This design was run with modified .lib files in place of the original ASAP7 PDK's. Gate delays, capacitances and power were changed (see the excerpt below), so these are not the results of the original ASAP7. The PDK's .lef, .gds and wire RC files are unchanged.

`src/rtl/uart_bus_master.sv`:
```
// Host-side debug initiator: parses 'W'/'R' frames from the UART receiver, performs one
// word access on the native memory bus and streams the reply bytes to the UART transmitter.
module uart_bus_master #(
  parameter int unsigned TIMEOUT_CYCLES = 1023
) (
  input  logic        core_clk_125M,
  input  logic        resetn,
  input  logic        rx_valid,
  input  logic [7:0]  rx_data,
  output logic        tx_valid,
  input  logic        tx_ready,
  output logic [7:0]  tx_data,
  output logic        mem_valid,
  output logic        mem_instr,
  input  logic        mem_ready,
  output logic [31:0] mem_addr,
  output logic [31:0] mem_wdata,
  output logic [3:0]  mem_wstrb,
  input  logic [31:0] mem_rdata,
  output logic        busy,
  output logic        overrun
);

  localparam logic [7:0]  CmdWrite  = 8'h57;
  localparam logic [7:0]  CmdRead   = 8'h52;
  localparam logic [7:0]  RespOk    = 8'h4B;
  localparam logic [7:0]  RespErr   = 8'h45;
  localparam logic [7:0]  RespTmo   = 8'h54;
  localparam logic [15:0] LastCycle = 16'(TIMEOUT_CYCLES - 1);

  typedef enum logic [2:0] {StIdle, StAddr, StData, StBus, StResp} state_e;

  state_e      state_q, state_d;
  logic [1:0]  byte_cnt_q, byte_cnt_d;
  logic        is_write_q, is_write_d;
  logic [31:0] addr_q, addr_d;
  logic [31:0] wdata_q, wdata_d;
  // Response bytes are sent from the top byte; resp_cnt holds bytes remaining minus one.
  logic [31:0] resp_q, resp_d;
  logic [1:0]  resp_cnt_q, resp_cnt_d;
  logic [15:0] cyc_cnt_q, cyc_cnt_d;
  logic        overrun_q, overrun_d;

  // State and datapath registers; reset drops mem_valid/tx_valid without waiting for a clock.
  always_ff @(posedge core_clk_125M or negedge resetn) begin
    if (!resetn) begin
      state_q    <= StIdle;
      byte_cnt_q <= 2'd0;
      is_write_q <= 1'b0;
      addr_q     <= 32'h0;
      wdata_q    <= 32'h0;
      resp_q     <= 32'h0;
      resp_cnt_q <= 2'd0;
      cyc_cnt_q  <= 16'd0;
      overrun_q  <= 1'b0;
    end else begin
      state_q    <= state_d;
      byte_cnt_q <= byte_cnt_d;
      is_write_q <= is_write_d;
      addr_q     <= addr_d;
      wdata_q    <= wdata_d;
      resp_q     <= resp_d;
      resp_cnt_q <= resp_cnt_d;
      cyc_cnt_q  <= cyc_cnt_d;
      overrun_q  <= overrun_d;
    end
  end

  // Frame parser, bus sequencer and response shifter.
  always_comb begin
    state_d    = state_q;
    byte_cnt_d = byte_cnt_q;
    is_write_d = is_write_q;
    addr_d     = addr_q;
    wdata_d    = wdata_q;
    resp_d     = resp_q;
    resp_cnt_d = resp_cnt_q;
    cyc_cnt_d  = cyc_cnt_q;
    // Bytes arriving while the bus or transmitter is occupied are dropped and flagged.
    overrun_d  = overrun_q | (rx_valid & ((state_q == StBus) | (state_q == StResp)));

    case (state_q)
      StIdle: begin
        if (rx_valid) begin
          if ((rx_data == CmdWrite) || (rx_data == CmdRead)) begin
            is_write_d = (rx_data == CmdWrite);
            byte_cnt_d = 2'd0;
            state_d    = StAddr;
          end else begin
            resp_d     = {RespErr, 24'h0};
            resp_cnt_d = 2'd0;
            state_d    = StResp;
          end
        end
      end
      StAddr: begin
        if (rx_valid) begin
          addr_d     = {addr_q[23:0], rx_data};
          byte_cnt_d = byte_cnt_q + 2'd1;
          if (byte_cnt_q == 2'd3) begin
            if (rx_data[1:0] != 2'b00) begin
              // Misaligned: reply at once, never wait for the data bytes.
              resp_d     = {RespErr, 24'h0};
              resp_cnt_d = 2'd0;
              state_d    = StResp;
            end else if (is_write_q) begin
              state_d = StData;
            end else begin
              cyc_cnt_d = 16'd0;
              state_d   = StBus;
            end
          end
        end
      end
      StData: begin
        if (rx_valid) begin
          wdata_d    = {wdata_q[23:0], rx_data};
          byte_cnt_d = byte_cnt_q + 2'd1;
          if (byte_cnt_q == 2'd3) begin
            cyc_cnt_d = 16'd0;
            state_d   = StBus;
          end
        end
      end
      StBus: begin
        // A ready arriving on the final allowed cycle still wins over the timeout.
        if (mem_ready) begin
          resp_d     = is_write_q ? {RespOk, 24'h0} : mem_rdata;
          resp_cnt_d = is_write_q ? 2'd0 : 2'd3;
          state_d    = StResp;
        end else if (cyc_cnt_q == LastCycle) begin
          resp_d     = {RespTmo, 24'h0};
          resp_cnt_d = 2'd0;
          state_d    = StResp;
        end else begin
          cyc_cnt_d = cyc_cnt_q + 16'd1;
        end
      end
      StResp: begin
        if (tx_ready) begin
          if (resp_cnt_q == 2'd0) begin
            state_d = StIdle;
          end else begin
            resp_d     = {resp_q[23:0], 8'h00};
            resp_cnt_d = resp_cnt_q - 2'd1;
          end
        end
      end
      default: state_d = StIdle;
    endcase
  end

  // Outputs decoded straight from state so that reset clears them asynchronously.
  always_comb begin
    mem_valid = (state_q == StBus);
    mem_instr = 1'b0;
    mem_addr  = {addr_q[31:2], 2'b00};
    mem_wdata = wdata_q;
    mem_wstrb = ((state_q == StBus) && is_write_q) ? 4'hF : 4'h0;
    tx_valid  = (state_q == StResp);
    tx_data   = (state_q == StResp) ? resp_q[31:24] : 8'h00;
    busy      = (state_q != StIdle);
    overrun   = overrun_q;
  end

endmodule

```
`config.mk`:
```
export PLATFORM = asap7
export DESIGN_NAME = uart_bus_master
export DESIGN_NICKNAME = d
export VERILOG_FILES = /design/src/rtl/uart_bus_master.sv
export SDC_FILE = /design/constraint.sdc
export NUM_CORES = 1
export LEC_CHECK = 0
export BC_NLDM_LIB_FILES = /design/modified/asap7sc7p5t_AO_RVT_FF_nldm_211120.lib /design/modified/asap7sc7p5t_INVBUF_RVT_FF_nldm_220122.lib /design/modified/asap7sc7p5t_OA_RVT_FF_nldm_211120.lib /design/modified/asap7sc7p5t_SIMPLE_RVT_FF_nldm_211120.lib /design/modified/asap7sc7p5t_SEQ_RVT_FF_nldm_220123.lib
export BUFFER_PORTS_ARGS = -buffer_cell BUFx3_ASAP7_75t_R
export CAP_MARGIN = 20
export CELL_PAD_IN_SITES_DETAIL_PLACEMENT = 1
export CELL_PAD_IN_SITES_GLOBAL_PLACEMENT = 2
export CORE_MARGIN = 1.5
export CORE_UTILIZATION = 35
export CORNER = BC
export CTS_CLUSTER_DIAMETER = 20
export DETAILED_ROUTE_END_ITERATION = 12
export GPL_ROUTABILITY_DRIVEN = 0
export MAX_ROUTING_LAYER = M5
export PLACE_DENSITY_LB_ADDON = 0.1
export SYNTH_ARGS = -nofsm -noshare
export SYNTH_HDL_FRONTEND = slang
export SYNTH_SLANG_ARGS = --single-unit
```
`constraint.sdc`:
```
# times in ps, capacitances in fF
create_clock -name core_clk_125M -period 400 [get_ports core_clk_125M]
set_clock_uncertainty 5 [all_clocks]
set_input_delay 40 -clock core_clk_125M [delete_from_list [all_inputs] [get_ports core_clk_125M]]
set_output_delay 40 -clock core_clk_125M [all_outputs]
set_load 2 [all_outputs]
```
`asap7_excerpts/config.mk`:
```
# Some lines of asap7/config.mk
# The design's config.mk overrides what is set with ?=.
export DONT_USE_CELLS          = *x1p*_ASAP7* *xp*_ASAP7*
export DONT_USE_CELLS          += SDF* ICG*
export MIN_ROUTING_LAYER       ?= M2
export MIN_CLK_ROUTING_LAYER   ?= M4
export MAX_ROUTING_LAYER       ?= M7
```
`asap7_excerpts/tech.lef`:
```
# Some lines of asap7/lef/asap7_tech_1x_201209.lef
LAYER M1
  TYPE ROUTING ;
  DIRECTION VERTICAL ;
  PITCH 0.036 ;
  WIDTH 0.018 ;
END M1
LAYER M2
  TYPE ROUTING ;
  DIRECTION HORIZONTAL ;
  WIDTH 0.018 ;
  PITCH 0.045 0.036 ;
END M2
LAYER M3
  TYPE ROUTING ;
  DIRECTION VERTICAL ;
  PITCH 0.036 ;
  WIDTH 0.018 ;
END M3
LAYER M4
  TYPE ROUTING ;
  DIRECTION HORIZONTAL ;
  PITCH 0.048 ;
  WIDTH 0.024 ;
END M4
LAYER M5
  TYPE ROUTING ;
  DIRECTION VERTICAL ;
  PITCH 0.048 ;
  WIDTH 0.024 ;
END M5
LAYER M6
  TYPE ROUTING ;
  DIRECTION HORIZONTAL ;
  PITCH 0.064 ;
  WIDTH 0.032 ;
END M6
LAYER M7
  TYPE ROUTING ;
  DIRECTION VERTICAL ;
  PITCH 0.064 ;
  WIDTH 0.032 ;
  TYPE ROUTING ;
  DIRECTION VERTICAL ;
END M7
# Some lines of asap7/lef/asap7sc7p5t_28_R_1x_220121a.lef
SITE asap7sc7p5t
  CLASS CORE ;
  SIZE 0.054 BY 0.270 ;
END asap7sc7p5t
```
`asap7_excerpts/setRC.tcl`:
```
# Some lines of asap7/setRC.tcl
# Resistance in kohm and capacitance in fF, per um of wire. Final timing uses extracted values instead.
set_layer_rc -layer M2 -resistance 4.62311E-02 -capacitance 1.84542E-01
set_layer_rc -layer M3 -resistance 3.63251E-02 -capacitance 1.53955E-01
set_layer_rc -layer M4 -resistance 2.03083E-02 -capacitance 1.89434E-01
set_layer_rc -layer M5 -resistance 1.93005E-02 -capacitance 1.71593E-01
set_layer_rc -layer M6 -resistance 1.18619E-02 -capacitance 1.76146E-01
set_layer_rc -layer M7 -resistance 1.25311E-02 -capacitance 1.47030E-01
set_wire_rc -signal -resistance 3.23151E-02 -capacitance 1.73323E-01
set_wire_rc -clock -resistance 5.13971E-02 -capacitance 1.44549E-01
```
`asap7_excerpts/modified/cells.lib`:
```
/* modified .lib: these are not the original PDK's values */
/* Excerpt of the modified library that the flow read. It holds, for a selection of cell families,
   the type with the most total area after synthesis of run 1. It also covers part of the worst
   setup path after layout of run 1. Some of that path's arcs have their delay table, with only the
   index points near the path's slews and loads. Further tables are examples, with their first few
   index points only. Units and nominal conditions, the same in each file, are given once.
   Everything else is left out. */
/* /design/modified/asap7sc7p5t_AO_RVT_FF_nldm_211120.lib (modified) */
library (asap7sc7p5t_AO_RVT_FF_nldm_211120) {
  delay_model : table_lookup;
  capacitive_load_unit (1,ff);
  leakage_power_unit : "1pW";
  time_unit : "1ps";
  voltage_unit : "1V";
  nom_voltage : 0.77;
  lu_table_template (delay_template_7x7_x1) {
    variable_1 : input_net_transition;
    variable_2 : total_output_net_capacitance;
  }
  power_lut_template (power_template_7x7_x1) {
    variable_1 : input_transition_time;
    variable_2 : total_output_net_capacitance;
  }
  cell (AO21x1_ASAP7_75t_R) {
    area : 0.08748;
    leakage_power () {
      value : 77.9143;
    }
    pin (Y) {
      direction : output;
      function : "(A1 * A2) + (B)";
      max_capacitance : 46.08;
      timing () {
        related_pin : "A1";
        timing_sense : positive_unate;
        timing_type : combinational;
        cell_rise (delay_template_7x7_x1) {
          index_1 ("5, 10");
          index_2 ("0.72, 1.44, 2.88");
          values ( \
            "18.0891, 21.4261, 27.4033", \
            "19.3771, 22.7196, 28.6888" \
          );
        }
      }
      internal_power () {
        related_pin : "B";
        when : "(!A1 * !A2)";
        rise_power (power_template_7x7_x1) {
          index_1 ("5, 10, 20");
          index_2 ("0.72, 1.44");
          values ( \
            "0.100896, 0.105643", \
            "0.0960514, 0.0999572", \
            "0.0932148, 0.0967553" \
          );
        }
      }
    }
    pin (A1) {
      direction : input;
      capacitance : 0.570407;
      rise_capacitance : 0.570407;
      fall_capacitance : 0.562669;
    }
    pin (A2) {
      direction : input;
      capacitance : 0.583439;
      rise_capacitance : 0.583439;
      fall_capacitance : 0.583281;
    }
    pin (B) {
      direction : input;
      capacitance : 0.583706;
      rise_capacitance : 0.576673;
      fall_capacitance : 0.583706;
    }
  }
}
/* /design/modified/asap7sc7p5t_INVBUF_RVT_FF_nldm_220122.lib (modified) */
library (asap7sc7p5t_INVBUF_RVT_FF_nldm_211120) {
  lu_table_template (delay_template_7x7_x1) {
    variable_1 : input_net_transition;
    variable_2 : total_output_net_capacitance;
  }
  cell (BUFx2_ASAP7_75t_R) {
    area : 0.0729;
    leakage_power () {
      value : 60.0152;
    }
    pin (Y) {
      direction : output;
      function : "A";
      max_capacitance : 92.16;
    }
    pin (A) {
      direction : input;
      capacitance : 0.478945;
      rise_capacitance : 0.478945;
      fall_capacitance : 0.478666;
    }
  }
  cell (BUFx3_ASAP7_75t_R) {
    area : 0.08748;
    pin (Y) {
      direction : output;
      function : "A";
      max_capacitance : 92.16;
      timing () {
        related_pin : "A";
        timing_sense : positive_unate;
        timing_type : combinational;
        cell_rise (delay_template_7x7_x1) {
          index_1 ("10, 20, 40");
          index_2 ("1.44, 2.88, 5.76, 11.52, 23.04");
          values ( \
            "17.46, 19.6542, 23.4937, 30.5521, 44.2298", \
            "21.0479, 23.2684, 27.1246, 34.1258, 47.808", \
            "25.798, 28.1009, 32.0005, 39.1245, 52.7461" \
          );
        }
      }
    }
    pin (A) {
      direction : input;
      capacitance : 0.575616;
      rise_capacitance : 0.575494;
      fall_capacitance : 0.575616;
    }
  }
  cell (BUFx6f_ASAP7_75t_R) {
    area : 0.1458;
    pin (Y) {
      direction : output;
      function : "A";
      max_capacitance : 184.32;
      timing () {
        related_pin : "A";
        timing_sense : positive_unate;
        timing_type : combinational;
        cell_rise (delay_template_7x7_x1) {
          index_1 ("10, 20, 40");
          index_2 ("5.76, 11.52, 23.04");
          values ( \
            "19.2122, 23.0852, 30.2579", \
            "22.6101, 26.4999, 33.716", \
            "27.2932, 31.2804, 38.4941" \
          );
        }
      }
    }
    pin (A) {
      direction : input;
      capacitance : 1.10652;
      rise_capacitance : 1.10652;
      fall_capacitance : 1.10358;
    }
  }
  cell (INVx1_ASAP7_75t_R) {
    area : 0.04374;
    leakage_power () {
      value : 22.8313;
    }
    pin (Y) {
      direction : output;
      function : "!A";
      max_capacitance : 46.08;
      timing () {
        related_pin : "A";
        timing_sense : negative_unate;
        timing_type : combinational;
        cell_fall (delay_template_7x7_x1) {
          index_1 ("20, 40");
          index_2 ("2.88, 5.76, 11.52");
          values ( \
            "18.3794, 27.199, 44.0773", \
            "23.9287, 34.8799, 52.3608" \
          );
        }
      }
    }
    pin (A) {
      direction : input;
      capacitance : 0.471764;
      rise_capacitance : 0.471738;
      fall_capacitance : 0.471764;
    }
  }
}
/* /design/modified/asap7sc7p5t_OA_RVT_FF_nldm_211120.lib (modified) */
library (asap7sc7p5t_OA_RVT_FF_nldm_211120) {
  lu_table_template (delay_template_7x7_x1) {
    variable_1 : input_net_transition;
    variable_2 : total_output_net_capacitance;
  }
  power_lut_template (power_template_7x7_x1) {
    variable_1 : input_transition_time;
    variable_2 : total_output_net_capacitance;
  }
  cell (OA21x2_ASAP7_75t_R) {
    area : 0.10206;
    leakage_power () {
      value : 110.105;
    }
    pin (Y) {
      direction : output;
      function : "(A1 * B) + (A2 * B)";
      max_capacitance : 92.16;
      timing () {
        related_pin : "A1";
        timing_sense : positive_unate;
        timing_type : combinational;
        cell_rise (delay_template_7x7_x1) {
          index_1 ("5, 10");
          index_2 ("1.44, 2.88");
          values ( \
            "29.0354, 33.7333", \
            "31.7485, 36.4475" \
          );
        }
      }
      internal_power () {
        related_pin : "B";
        when : "(!A1 * A2)";
        rise_power (power_template_7x7_x1) {
          index_1 ("5, 10, 20");
          index_2 ("1.44, 2.88");
          values ( \
            "0.24321, 0.254465", \
            "0.236601, 0.24711", \
            "0.231274, 0.238794" \
          );
        }
      }
    }
    pin (A1) {
      direction : input;
      capacitance : 0.51942;
      rise_capacitance : 0.512501;
      fall_capacitance : 0.51942;
    }
    pin (A2) {
      direction : input;
      capacitance : 0.544732;
      rise_capacitance : 0.544732;
      fall_capacitance : 0.544674;
    }
    pin (B) {
      direction : input;
      capacitance : 0.53451;
      rise_capacitance : 0.53451;
      fall_capacitance : 0.528572;
    }
  }
}
/* /design/modified/asap7sc7p5t_SIMPLE_RVT_FF_nldm_211120.lib (modified) */
library (asap7sc7p5t_SIMPLE_RVT_FF_nldm_250407) {
  lu_table_template (delay_template_7x7) {
    variable_1 : input_net_transition;
    variable_2 : total_output_net_capacitance;
  }
  cell (AND2x2_ASAP7_75t_R) {
    area : 0.08748;
    cell_leakage_power : 105.098;
    leakage_power () {
      value : 105.098;
    }
    pin (Y) {
      direction : output;
      function : "(A * B)";
      max_capacitance : 92.16;
      timing () {
        related_pin : "B";
        timing_sense : positive_unate;
        timing_type : combinational;
        cell_rise (delay_template_7x7) {
          index_1 ("20, 40");
          index_2 ("1.44, 2.88, 5.76");
          values ( \
            "24.6497, 27.9486, 33.6933", \
            "29.304, 32.6696, 38.481" \
          );
        }
      }
    }
    pin (A) {
      direction : input;
      capacitance : 0.520285;
      rise_capacitance : 0.520285;
      fall_capacitance : 0.509897;
    }
    pin (B) {
      direction : input;
      capacitance : 0.53085;
      rise_capacitance : 0.530048;
      fall_capacitance : 0.53085;
    }
  }
  cell (NAND2x1_ASAP7_75t_R) {
    area : 0.08748;
    cell_leakage_power : 64.9903;
    leakage_power () {
      value : 64.9903;
    }
    pin (Y) {
      direction : output;
      function : "(!A) + (!B)";
      max_capacitance : 46.08;
      timing () {
        related_pin : "A";
        timing_sense : negative_unate;
        timing_type : combinational;
        cell_rise (delay_template_7x7) {
          index_1 ("5, 10, 20");
          index_2 ("0.72, 1.44");
          values ( \
            "13.5711, 17.0751", \
            "16.4395, 19.9644", \
            "21.515, 25.7091" \
          );
        }
      }
    }
    pin (A) {
      direction : input;
      capacitance : 0.863184;
      rise_capacitance : 0.863184;
      fall_capacitance : 0.836248;
    }
    pin (B) {
      direction : input;
      capacitance : 0.86444;
      rise_capacitance : 0.863152;
      fall_capacitance : 0.86444;
    }
  }
  cell (NOR2x1_ASAP7_75t_R) {
    area : 0.08748;
    cell_leakage_power : 58.2586;
    leakage_power () {
      value : 58.2586;
    }
    pin (Y) {
      direction : output;
      function : "(!A * !B)";
      max_capacitance : 46.08;
      timing () {
        related_pin : "A";
        timing_sense : negative_unate;
        timing_type : combinational;
        cell_rise (delay_template_7x7) {
          index_1 ("5, 10, 20");
          index_2 ("0.72, 1.44");
          values ( \
            "7.55087, 9.65316", \
            "8.90717, 11.0766", \
            "10.6545, 13.241" \
          );
        }
      }
    }
    pin (A) {
      direction : input;
      capacitance : 0.795291;
      rise_capacitance : 0.768508;
      fall_capacitance : 0.795291;
    }
    pin (B) {
      direction : input;
      capacitance : 0.806059;
      rise_capacitance : 0.806059;
      fall_capacitance : 0.804628;
    }
  }
  cell (OR3x1_ASAP7_75t_R) {
    area : 0.08748;
    cell_leakage_power : 74.2628;
    leakage_power () {
      value : 74.2628;
    }
    pin (Y) {
      direction : output;
      function : "(A) + (B) + (C)";
      max_capacitance : 46.08;
      timing () {
        related_pin : "B";
        timing_sense : positive_unate;
        timing_type : combinational;
        cell_fall (delay_template_7x7) {
          index_1 ("20, 40");
          index_2 ("2.88, 5.76");
          values ( \
            "34.2725, 42.9264", \
            "38.644, 47.4545" \
          );
        }
      }
    }
    pin (A) {
      direction : input;
      capacitance : 0.509882;
      rise_capacitance : 0.509882;
      fall_capacitance : 0.508924;
    }
    pin (B) {
      direction : input;
      capacitance : 0.478286;
      rise_capacitance : 0.469139;
      fall_capacitance : 0.478286;
    }
    pin (C) {
      direction : input;
      capacitance : 0.504089;
      rise_capacitance : 0.493867;
      fall_capacitance : 0.504089;
    }
  }
  cell (TIEHIx1_ASAP7_75t_R) {
    area : 0.04374;
    cell_leakage_power : 0.985924;
    leakage_power () {
      value : 0.985924;
    }
    pin (H) {
      direction : output;
      function : "1";
    }
  }
  cell (XOR2x2_ASAP7_75t_R) {
    area : 0.16038;
    cell_leakage_power : 107.25;
    leakage_power () {
      value : 107.25;
    }
    pin (Y) {
      direction : output;
      function : "(A * !B) + (!A * B)";
      max_capacitance : 92.16;
      timing () {
        related_pin : "A";
        timing_sense : non_unate;
        timing_type : combinational;
        cell_rise (delay_template_7x7) {
          index_1 ("5, 10, 20");
          index_2 ("1.44, 2.88");
          values ( \
            "23.9403, 26.6197", \
            "25.461, 28.1447", \
            "28.1058, 30.7917" \
          );
        }
      }
    }
    pin (A) {
      direction : input;
      capacitance : 0.816577;
      rise_capacitance : 0.75335;
      fall_capacitance : 0.816577;
    }
    pin (B) {
      direction : input;
      capacitance : 0.887027;
      rise_capacitance : 0.887027;
      fall_capacitance : 0.881664;
    }
  }
}
/* /design/modified/asap7sc7p5t_SEQ_RVT_FF_nldm_220123.lib (modified) */
library (asap7sc7p5t_SEQ_RVT_FF_nldm_220123) {
  lu_table_template (delay_template_7x7) {
    variable_1 : input_net_transition;
    variable_2 : total_output_net_capacitance;
  }
  power_lut_template (passive_power_template_7x1) {
    variable_1 : input_transition_time;
  }
  cell (DFFASRHQNx1_ASAP7_75t_R) {
    area : 0.37908;
    leakage_power () {
      value : 202.111;
    }
    pin (QN) {
      direction : output;
      function : "IQN";
      max_capacitance : 46.08;
      timing () {
        related_pin : "CLK";
        timing_sense : non_unate;
        timing_type : rising_edge;
        cell_rise (delay_template_7x7) {
          index_1 ("5, 10, 20");
          index_2 ("0.72, 1.44");
          values ( \
            "63.5435, 69.6184", \
            "66.1495, 72.2417", \
            "70.8069, 76.8998" \
          );
        }
      }
    }
    pin (CLK) {
      direction : input;
      capacitance : 0.39749;
      rise_capacitance : 0.39749;
      fall_capacitance : 0.397337;
      internal_power () {
        when : "(!D * !RESETN * !SETN * !QN)";
        rise_power (passive_power_template_7x1) {
          index_1 ("5, 10, 20");
          values ( \
            "0.31443, 0.30988, 0.305474" \
          );
        }
      }
    }
    pin (D) {
      direction : input;
      capacitance : 0.492509;
      rise_capacitance : 0.492509;
      fall_capacitance : 0.490204;
    }
    pin (RESETN) {
      direction : input;
      capacitance : 0.634298;
      rise_capacitance : 0.634298;
      fall_capacitance : 0.632239;
    }
    pin (SETN) {
      direction : input;
      capacitance : 0.919923;
      rise_capacitance : 0.918067;
      fall_capacitance : 0.919923;
    }
    ff (IQN,IQNN) {
      clear : "!SETN";
      clocked_on : "CLK";
      next_state : "!D";
      preset : "!RESETN";
    }
  }
}
```
Results with the modified .lib:
The excerpt's cells in the synthesized netlist of run 1
cells by type
  library cell                   count  total area (µm²)
  DFFASRHQNx1                    121    45.869
  OA21x2                         83     8.471
  AO21x1                         59     5.161
  INVx1                          114    4.986
  BUFx2                          68     4.957
  OR3x1                          45     3.937
  NAND2x1                        32     2.799
  AND2x2                         22     1.925
  NOR2x1                         11     0.962
  BUFx6f                         6      0.875
  BUFx3                          3      0.262
  XOR2x2                         1      0.160
  TIEHIx1                        1      0.044
  types not in the excerpt (19)  104    11.562
  total                          670    91.971

Slew, load and delay along the final worst setup path of run 1
Extracted parasitics: loads include the wires, and delays are computed at the effective capacitance, not at the whole load.

launch
  path kind = register to output
  launch clock arrival = 77.1 ps

arcs
  library cell  timing arc  transitions  input wire delay (ps)  input slew (ps)  load capacitance (fF)  cell delay (ps)  output arrival (ps)
  DFFASRHQNx1   CLK->QN     rise->rise   0.0                    13.4             0.68                   67.4             144.5
  BUFx3         A->Y        rise->rise   0.1                    22.0             8.10                   29.7             174.2
  INVx1         A->Y        rise->fall   1.7                    27.8             3.56                   22.7             198.7
  OR3x1         B->Y        fall->fall   0.1                    30.5             3.68                   38.7             237.5
  INVx1         A->Y        fall->rise   0.7                    28.4             1.82                   18.6             256.7
  BUFx6f        A->Y        rise->rise   0.1                    23.2             15.23                  28.2             285.0
  AND2x2        B->Y        rise->rise   2.8                    28.3             2.68                   29.3             317.1
  BUFx3         A->Y        rise->rise   0.3                    17.4             2.33                   21.4             338.8

at the end point
  arrival = 339.1 ps
  required time = 355.0 ps
  setup slack = 15.9 ps

Results with the modified .lib:
==> load_flow_metrics.sql, run 1 <==
INSERT INTO impl_metrics (metric_group, metric, value, unit) VALUES
('status', 'status', 'finished, final reports clean', ''),
('synth', 'postSynthRegisterBits', '121', ''),
('synth', 'post_synth_most_frequent_cells', '121 x DFFASRHQNx1, 114 x INVx1, 83 x OA21x2', ''),
('timing', 'fmax', '2600', 'MHz'),
('worst_hold_path', 'hold_depth', '3', ''),
('worst_setup_path', 'critical_path.reg2reg.endpoint', 'resp_q[13]$_DFFE_PN0P_', ''),
('timing', 'rsz0062_at_grt', 'no', ''),
('synth', 'count_of_synthesis_stage_warnings_from_yosys', '1', ''),
('synth', 'synth-seq-area-share', '49.9', '%'),
('worst_setup_path', 'cp_top_family', 'buffers and inverters', ''),
('timing', 'tightest_slew', '220', 'ps'),
('global_routing', 'gr-total-overflow', '0', ''),
('timing', 'timing.slew.headroom', '31.2', '%'),
('synth', 'synth.lib_cells_used.distinct', '32', ''),
('detailed_routing', 'vias_per_cell', '6.53', ''),
('synth', 'cell_type_with_the_largest_total_area_after_synthesis', 'DFFASRHQNx1', ''),
('timing', 'maxSlewViolCount', '0', ''),
('finish', 'antenna-diode-count', '0', ''),
('worst_setup_path', 'timing_worst_setup_path_type', 'flip-flop to output pin', ''),
('power', 'switching_share', '34.5', '%'),
('global_routing', 'grt_pass1_wl', '3.47', 'mm'),
('detailed_routing', 'drt_pass1_iterations', '3', ''),
('power', 'power_density', '21600', 'mW/mm^2'),
('global_routing', 'grt_start_max_net_pins', '54', ''),
('global_routing', 'gr-usage-all-layers', '9.47', '%'),
('synth', 'most_frequent_cell_after_synthesis', 'DFFASRHQNx1', ''),
('worst_setup_path', 'worst-path-buf-inv', '5', ''),
('floorplan', 'initial_cell_density_of_the_core', '35.8', '%'),
('detailed_routing', 'wire_per_inst', '2.12', 'um'),
('floorplan', 'fp.dieArea', '369', 'sq um'),
('detailed_routing', 'drc_errors', '0', ''),
('floorplan', 'io_pins', '126', ''),
('global_routing', 'number_of_global_route_vias_before_repair', '6878', ''),
('worst_setup_path', 'worstPathArrival', '339', 'ps'),
('synth', 'yosysTopAreaCellShare', '49.9', '%'),
('detailed_routing', 'm3WireLength', '1.13', 'mm'),
('place', 'post-dp-hpwl', '1.52', 'mm'),
('power', 'power_switching', '872', 'uW'),
('worst_setup_path', 'r2r_cells', '8', ''),
('power', 'power_frac_comb', '50.9', '%'),
('clock_network', 'cts_htree_levels', '4', ''),
('synth', 'post_synth_inst_count', '670', ''),
('timing', 'final_cycle_share', '96.0', '%'),
('worst_setup_path', 'start_kind', 'flip-flop', ''),
('worst_setup_path', 'library_cell_contributing_the_largest_single_delay_on_the_critical_path', 'DFFASRHQNx1', ''),
('worst_setup_path', 'timing.critical_path.cells', 'BUFx3, INVx1, OR3x1, INVx1, BUFx6f, AND2x2, BUFx3', ''),
('detailed_routing', 'wl_m4', '149', 'um'),
('power', 'power.internal', '1660', 'uW'),
('clock_network', 'cts.clk_slew.worst_paths', '14', 'ps'),
('power', 'p_seq_share', '31.7', '%'),
('synth', 'postSynth.topFlopCell', 'DFFASRHQNx1', ''),
('timing', 'hold_viol', '0', ''),
('clock_network', 'clock-sinks', '121', ''),
('synth', 'postSynthAreaPerCell', '0.137', 'sq um'),
('finish', 'areaGrowthSynthToFinish', '27.2', '%'),
('detailed_routing', 'drt_first_iter_violations', '117', ''),
('worst_hold_path', 'worstHoldPathType', 'input pin to flip-flop', ''),
('power', 'power', '2530', 'uW'),
('worst_setup_path', 'r2r_slack', '17', 'ps'),
('clock_network', 'clk_path_buf_depth', '2', ''),
('detailed_routing', 'total_routed_wire_length_on_the_m2_layer', '873', 'um'),
('synth', 'synth_area', '92.0', 'sq um'),
('place', 'port-buffer-count', '122', ''),
('worst_setup_path', 'timing.rr.start', 'state_q[1]$_DFFE_PN0P_', ''),
('timing', 'report.final.setup_viol', '0', ''),
('power', 'clock_power_share', '17.4', '%'),
('power', 'p_leak', '0.0525', 'uW'),
('detailed_routing', 'routed_wirelength', '2.24', 'mm'),
('finish', 'final_nets', '974', ''),
('synth', 'ys_async_sr_fraction', '100', '%'),
('clock_network', 'cts_tree', 'done', '');
## per-stage QoR
step / cells / hold WS [ps] / setup WS (ps) / utilization, % / instance area (sq um)
floorplan: 792 / 5.93 / 47.2 / - / 97.3
global placement: 974 / 43.1 / 20.2 / 41.7 / 107
detailed placement: 974 / 42.8 / 12.2 / 41.7 / 107
CTS: 1056 / 0.0351 / 3.55 / 45.3 / 117
global route: 1060 / 0.0532 / 3.02 / 45.5 / 117
finish: 1060 / 3.23 / 15.9 / 45.5 / 117
## placed cells by master (no fill, tap or decap), drive strengths merged, types with 2 or more instances in the layout
cell type  synthesis  final
OAI21             15     15
NAND2             36     36
AND5               2      2
DFFASRHQN        121    121
OR5                3      3
TIELO              1      3
INV              116    126
BUF               77    216
AOI21              9      9
NOR2              11     11
AO32              30     30
OA211              3      3
AO21              59     59
OR2                8      8
AND4               5      5
TIEHI              1    121
OR4                8      8
OR3               45     45
OA21              83     83
AND3               9      9
AND2              22     22
## cell type report
class | count | area, sq um | area share, %
clock buffers | 21 | 4.33 | 3.70
tie cells | 124 | 5.42 | 4.64
multi-input cells | 354 | 34.8 | 29.8
flip-flops and latches | 121 | 45.9 | 39.2
well taps | 118 | 3.44 | 2.94
inverters | 116 | 5.13 | 4.39
clock inverters | 11 | 1.30 | 1.11
repair buffers | 195 | 16.7 | 14.2
## sequential cells by signal, summed over array words and instances, names as in the netlist
name / cells
state_q: 3
addr_q: 32
resp_cnt_q: 2
is_write_q: 1
overrun: 1
cyc_cnt_q: 16
mem_wdata: 32
byte_cnt_q: 2
resp_q: 32
## worst min-delay path, stage by stage
cell	delay, ps
BUFx3	13
AO32x1	24
OA21x2	30
## power groups by stage
stage | Clock [uW] | Sequential [uW] | Combinational [uW]
after global routing | 463 | 811 | 1360
final | 440 | 800 | 1290
after detailed placement | 0 | 815 | 1280
after CTS | 446 | 801 | 1300
after global placement | 0 | 811 | 1260
after floorplan | 0 | 799 | 1060
## worst max-delay path by stage
| stage | endpoint | slack, ps | from | cells past startpoint |
|---|---|---|---|---|
| global placement | resp_q[15]$_DFFE_PN0P_ | 20 | state_q[1]$_DFFE_PN0P_ | 7 |
| global route | mem_wstrb[3] | 3 | state_q[2]$_DFFE_PN0P_ | 7 |
| CTS | mem_wstrb[0] | 4 | state_q[2]$_DFFE_PN0P_ | 7 |
| finish | mem_wstrb[3] | 16 | state_q[2]$_DFFE_PN0P_ | 7 |
| floorplan | resp_q[21]$_DFFE_PN0P_ | 47 | state_q[0]$_DFFE_PN0P_ | 7 |
| detailed placement | resp_q[13]$_DFFE_PN0P_ | 12 | state_q[1]$_DFFE_PN0P_ | 7 |
## kinds of logic (layout without fill, tap and decap cells)
family                 count (synthesis)  count (layout)  synth area share (%)
AO/OA/AOI/OAI                        203             203                  22.7
flip-flops                           121             121                  49.9
XOR/XNOR                               1               1                 0.174
AND/OR/NAND/NOR                      150             150                  15.0
other                                  2             124                0.0951
buffers and inverters                193             343                  12.2
## what timing repair did
item,4_1_cts,5_1_grt
pin swaps,0,1
setup buffers,2,0
setup endpoints to repair,10,9
endpoints found under the hold margin,90,4
hold buffers,48,4
gates resized for setup,1,3
## per-layer routing
layer  vias to the layer above  GRT usage, %  part of all wire (%)
M1                        2588             -                     -
M3                         306          15.3                    51
M7                           -             -                     0
M2                        3958          15.7                    39
M6                           0             -                     0
M5                           0          2.25                   3.7
M4                          75          2.09                   6.6
No activity file was read; power rests on OpenSTA's default activity.
==> run 2: changes to the inputs <==
--- a/config.mk
+++ b/config.mk
@@ -9,6 +9,6 @@
 export BUFFER_PORTS_ARGS = -buffer_cell BUFx3_ASAP7_75t_R
 export CAP_MARGIN = 20
-export CELL_PAD_IN_SITES_DETAIL_PLACEMENT = 1
-export CELL_PAD_IN_SITES_GLOBAL_PLACEMENT = 2
+export CELL_PAD_IN_SITES_DETAIL_PLACEMENT = 0
+export CELL_PAD_IN_SITES_GLOBAL_PLACEMENT = 1
 export CORE_MARGIN = 1.5
 export CORE_UTILIZATION = 35
--- a/constraint.sdc
+++ b/constraint.sdc
@@ -4,3 +4,3 @@
 set_input_delay 40 -clock core_clk_125M [delete_from_list [all_inputs] [get_ports core_clk_125M]]
 set_output_delay 40 -clock core_clk_125M [all_outputs]
-set_load 2 [all_outputs]
+set_load 0.5 [all_outputs]
Results with the modified .lib:
==> load_flow_metrics.sql, run 2 (synthesized netlist as in run 1, its figures left out) <==
INSERT INTO impl_metrics (metric_group, metric, value, unit) VALUES
('worst_setup_path', 'timing.critical_path.cells', 'BUFx3, INVx1, OR3x2, INVx1, BUFx4f, AND2x2, BUFx3', ''),
('timing', 'fin_tns_setup', '0', 'ps'),
('worst_setup_path', 'crit_required', '355', 'ps'),
('finish', 'share_of_post_route_cells_with_drive_strength_above_1', '38.2', '%'),
('worst_setup_path', 'cpPeakStageDelay', '67', 'ps'),
('timing', 'fmax', '2610', 'MHz'),
('timing', 'tightest_slew', '136', 'ps'),
('detailed_routing', 'ant_nets', '0', ''),
('detailed_routing', 'vias_per_cell', '6.44', ''),
('clock_network', 'clk_path_buf_depth', '2', ''),
('global_routing', 'number_of_global_route_vias_before_repair', '6488', ''),
('status', 'status', 'finished, final reports clean', ''),
('finish', 'final_nets', '985', ''),
('finish', 'commonest_cells_after_routing_fill_and_taps_aside', '137 x BUFx3, 121 x DFFASRHQNx1, 121 x TIEHIx1', ''),
('worst_setup_path', 'r2r_slack', '21', 'ps'),
('detailed_routing', 'drc_errors', '0', ''),
('floorplan', 'die_w', '19.2', 'um'),
('detailed_routing', 'wire_per_inst', '1.97', 'um'),
('clock_network', 'cts_htree_levels', '4', ''),
('worst_setup_path', 'cp_top_family', 'buffers and inverters', ''),
('clock_network', 'cts_made_buffers', '17', ''),
('detailed_routing', 'num_vias', '6898', ''),
('clock_network', 'clock-sinks', '121', ''),
('worst_setup_path', 'timing_worst_setup_path_type', 'flip-flop to output pin', ''),
('finish', 'areaGrowthSynthToFinish', '28.3', '%'),
('finish', 'final_common_cell', 'BUFx3', ''),
('clock_network', 'cts_tree', 'done', ''),
('detailed_routing', 'drt_first_iter_violations', '188', ''),
('timing', 'rsz0062_at_grt', 'no', ''),
('worst_setup_path', 'path_max_fanout', '17', ''),
('place', 'post-dp-hpwl', '1.44', 'mm'),
('job', 'timing.max_cap.violations', '0', ''),
('timing', 'timing.slew.headroom', '57.5', '%'),
('finish', 'postLayoutCellArea', '118', 'sq um'),
('floorplan', 'core.rowCount', '59', ''),
('floorplan', 'core_region_area', '257', 'sq um'),
('worst_setup_path', 'critPathCaptureType', 'output pin', ''),
('clock_network', 'cts.clk_slew.worst_paths', '14', 'ps'),
('worst_setup_path', 'worstPathArrival', '339', 'ps'),
('power', 'p_leak', '0.0529', 'uW'),
('worst_hold_path', 'worstHoldPathType', 'input pin to flip-flop', ''),
('detailed_routing', 'drt_pass1_iterations', '4', ''),
('global_routing', 'grt_start_max_net_pins', '51', ''),
('timing', 'fin_crit', '384', 'ps'),
('worst_setup_path', 'worst-path-buf-inv', '5', ''),
('place', 'port-buffer-count', '122', ''),
('detailed_routing', 'routed_wirelength', '2.11', 'mm'),
('power', 'power_density', '20800', 'mW/mm^2'),
('place', 'placed_area', '107', 'sq um'),
('global_routing', 'gr-usage-all-layers', '9.07', '%'),
('floorplan', 'io_pins', '126', ''),
('timing', 'maxSlewViolCount', '0', ''),
('clock_network', 'clock_insertion_delay_at_the_later_pin_of_the_skew_report', '81', 'ps'),
('timing', 'report.final.setup_viol', '0', ''),
('power', 'worst_ir_drop_vdd', '0.00595', 'V'),
('finish', 'antenna-diode-count', '0', ''),
('worst_setup_path', 'start_kind', 'flip-flop', ''),
('floorplan', 'initial_cell_density_of_the_core', '35.8', '%'),
('timing', 'hold_viol', '0', ''),
('global_routing', 'grt_pass1_wl', '3.35', 'mm'),
('floorplan', 'fp.dieArea', '369', 'sq um'),
('finish', 'filler_cell_count', '1374', ''),
('timing', 'final_cycle_share', '95.9', '%'),
('global_routing', 'gr-total-overflow', '0', ''),
('worst_setup_path', 'library_cell_contributing_the_largest_single_delay_on_the_critical_path', 'DFFASRHQNx1', ''),
('clock_network', 'cts_root_buffer', 'BUFx4', ''),
('floorplan', 'die_h', '19.2', 'um');
==> run 2: worst paths after layout <==
kind	depth (start not counted)	startpoint	endpoint
max	7	state_q[2]$_DFFE_PN0P_	mem_wstrb[0]
max reg2reg	8	state_q[1]$_DFFE_PN0P_	resp_cnt_q[1]$_DFFE_PN0P_
min reg2reg	1	overrun$_DFF_PN0_	overrun$_DFF_PN0_
max in group asynchronous	4	resetn	resp_q[17]$_DFFE_PN0P_
min in group asynchronous	4	resetn	resp_cnt_q[0]$_DFFE_PN0P_
min	4	rx_data[3]	mem_wdata[3]$_DFFE_PN0P_
==> run 2: final cells by class <==
type	instances	area, sq um	share of cell area, %
multi-input combinational	354	34.8	29.5
clock buffer	21	4.42	3.74
tie	124	5.42	4.60
timing repair buffer	206	17.4	14.8
clock inverter	11	1.47	1.25
tap	118	3.44	2.92
inverter	116	5.13	4.35
sequential	121	45.9	38.9
==> run 2: timing repair <==
action | 4_1_cts | 5_1_grt
setup buffers | 1 | 0
pin swaps | 0 | 1
hold buffers | 53 | 10
gates resized for setup | 1 | 3
endpoints found under the hold margin | 75 | 10
setup endpoints to repair | 10 | 10
==> run 2: through the flow <==
step	std cells	util, %	hold slack [ps]	setup slack [ps]	total power (uW)
2_1_floorplan	792	-	5.93	47.2	1790
3_3_place_gp	975	41.7	34.0	29.4	2000
3_5_place_dp	975	41.7	33.9	24.6	2010
4_1_cts	1061	45.6	0.562	8.93	2470
5_1_grt	1071	45.9	0.0330	1.46	2560
6_report	1071	45.9	2.57	16.3	2450
==> run 2: worst reg2reg max path: cells and delay by family, from the launching register on <==
kind | cells | stage delay [ps]
compound gates | 3 | 132
flops | 1 | 80
simple gates | 3 | 73
buf+inv | 2 | 62
==> run 2: report_power, final <==
part | switching, uW | leakage, uW | internal [uW] | total (uW)
clock network | 183 | 0.00349 | 263 | 447
registers | 84.7 | 0.0149 | 713 | 798
logic | 527 | 0.0345 | 683 | 1210
==> run 2: routing by layer <==
metal	vias to the layer above	GRT usage [%]	routed length, um
M6	0	-	0
M5	0	2.31	78
M7	-	-	0
M2	3865	16.8	902
M3	344	13.3	991
M4	79	1.73	134
M1	2610	-	-
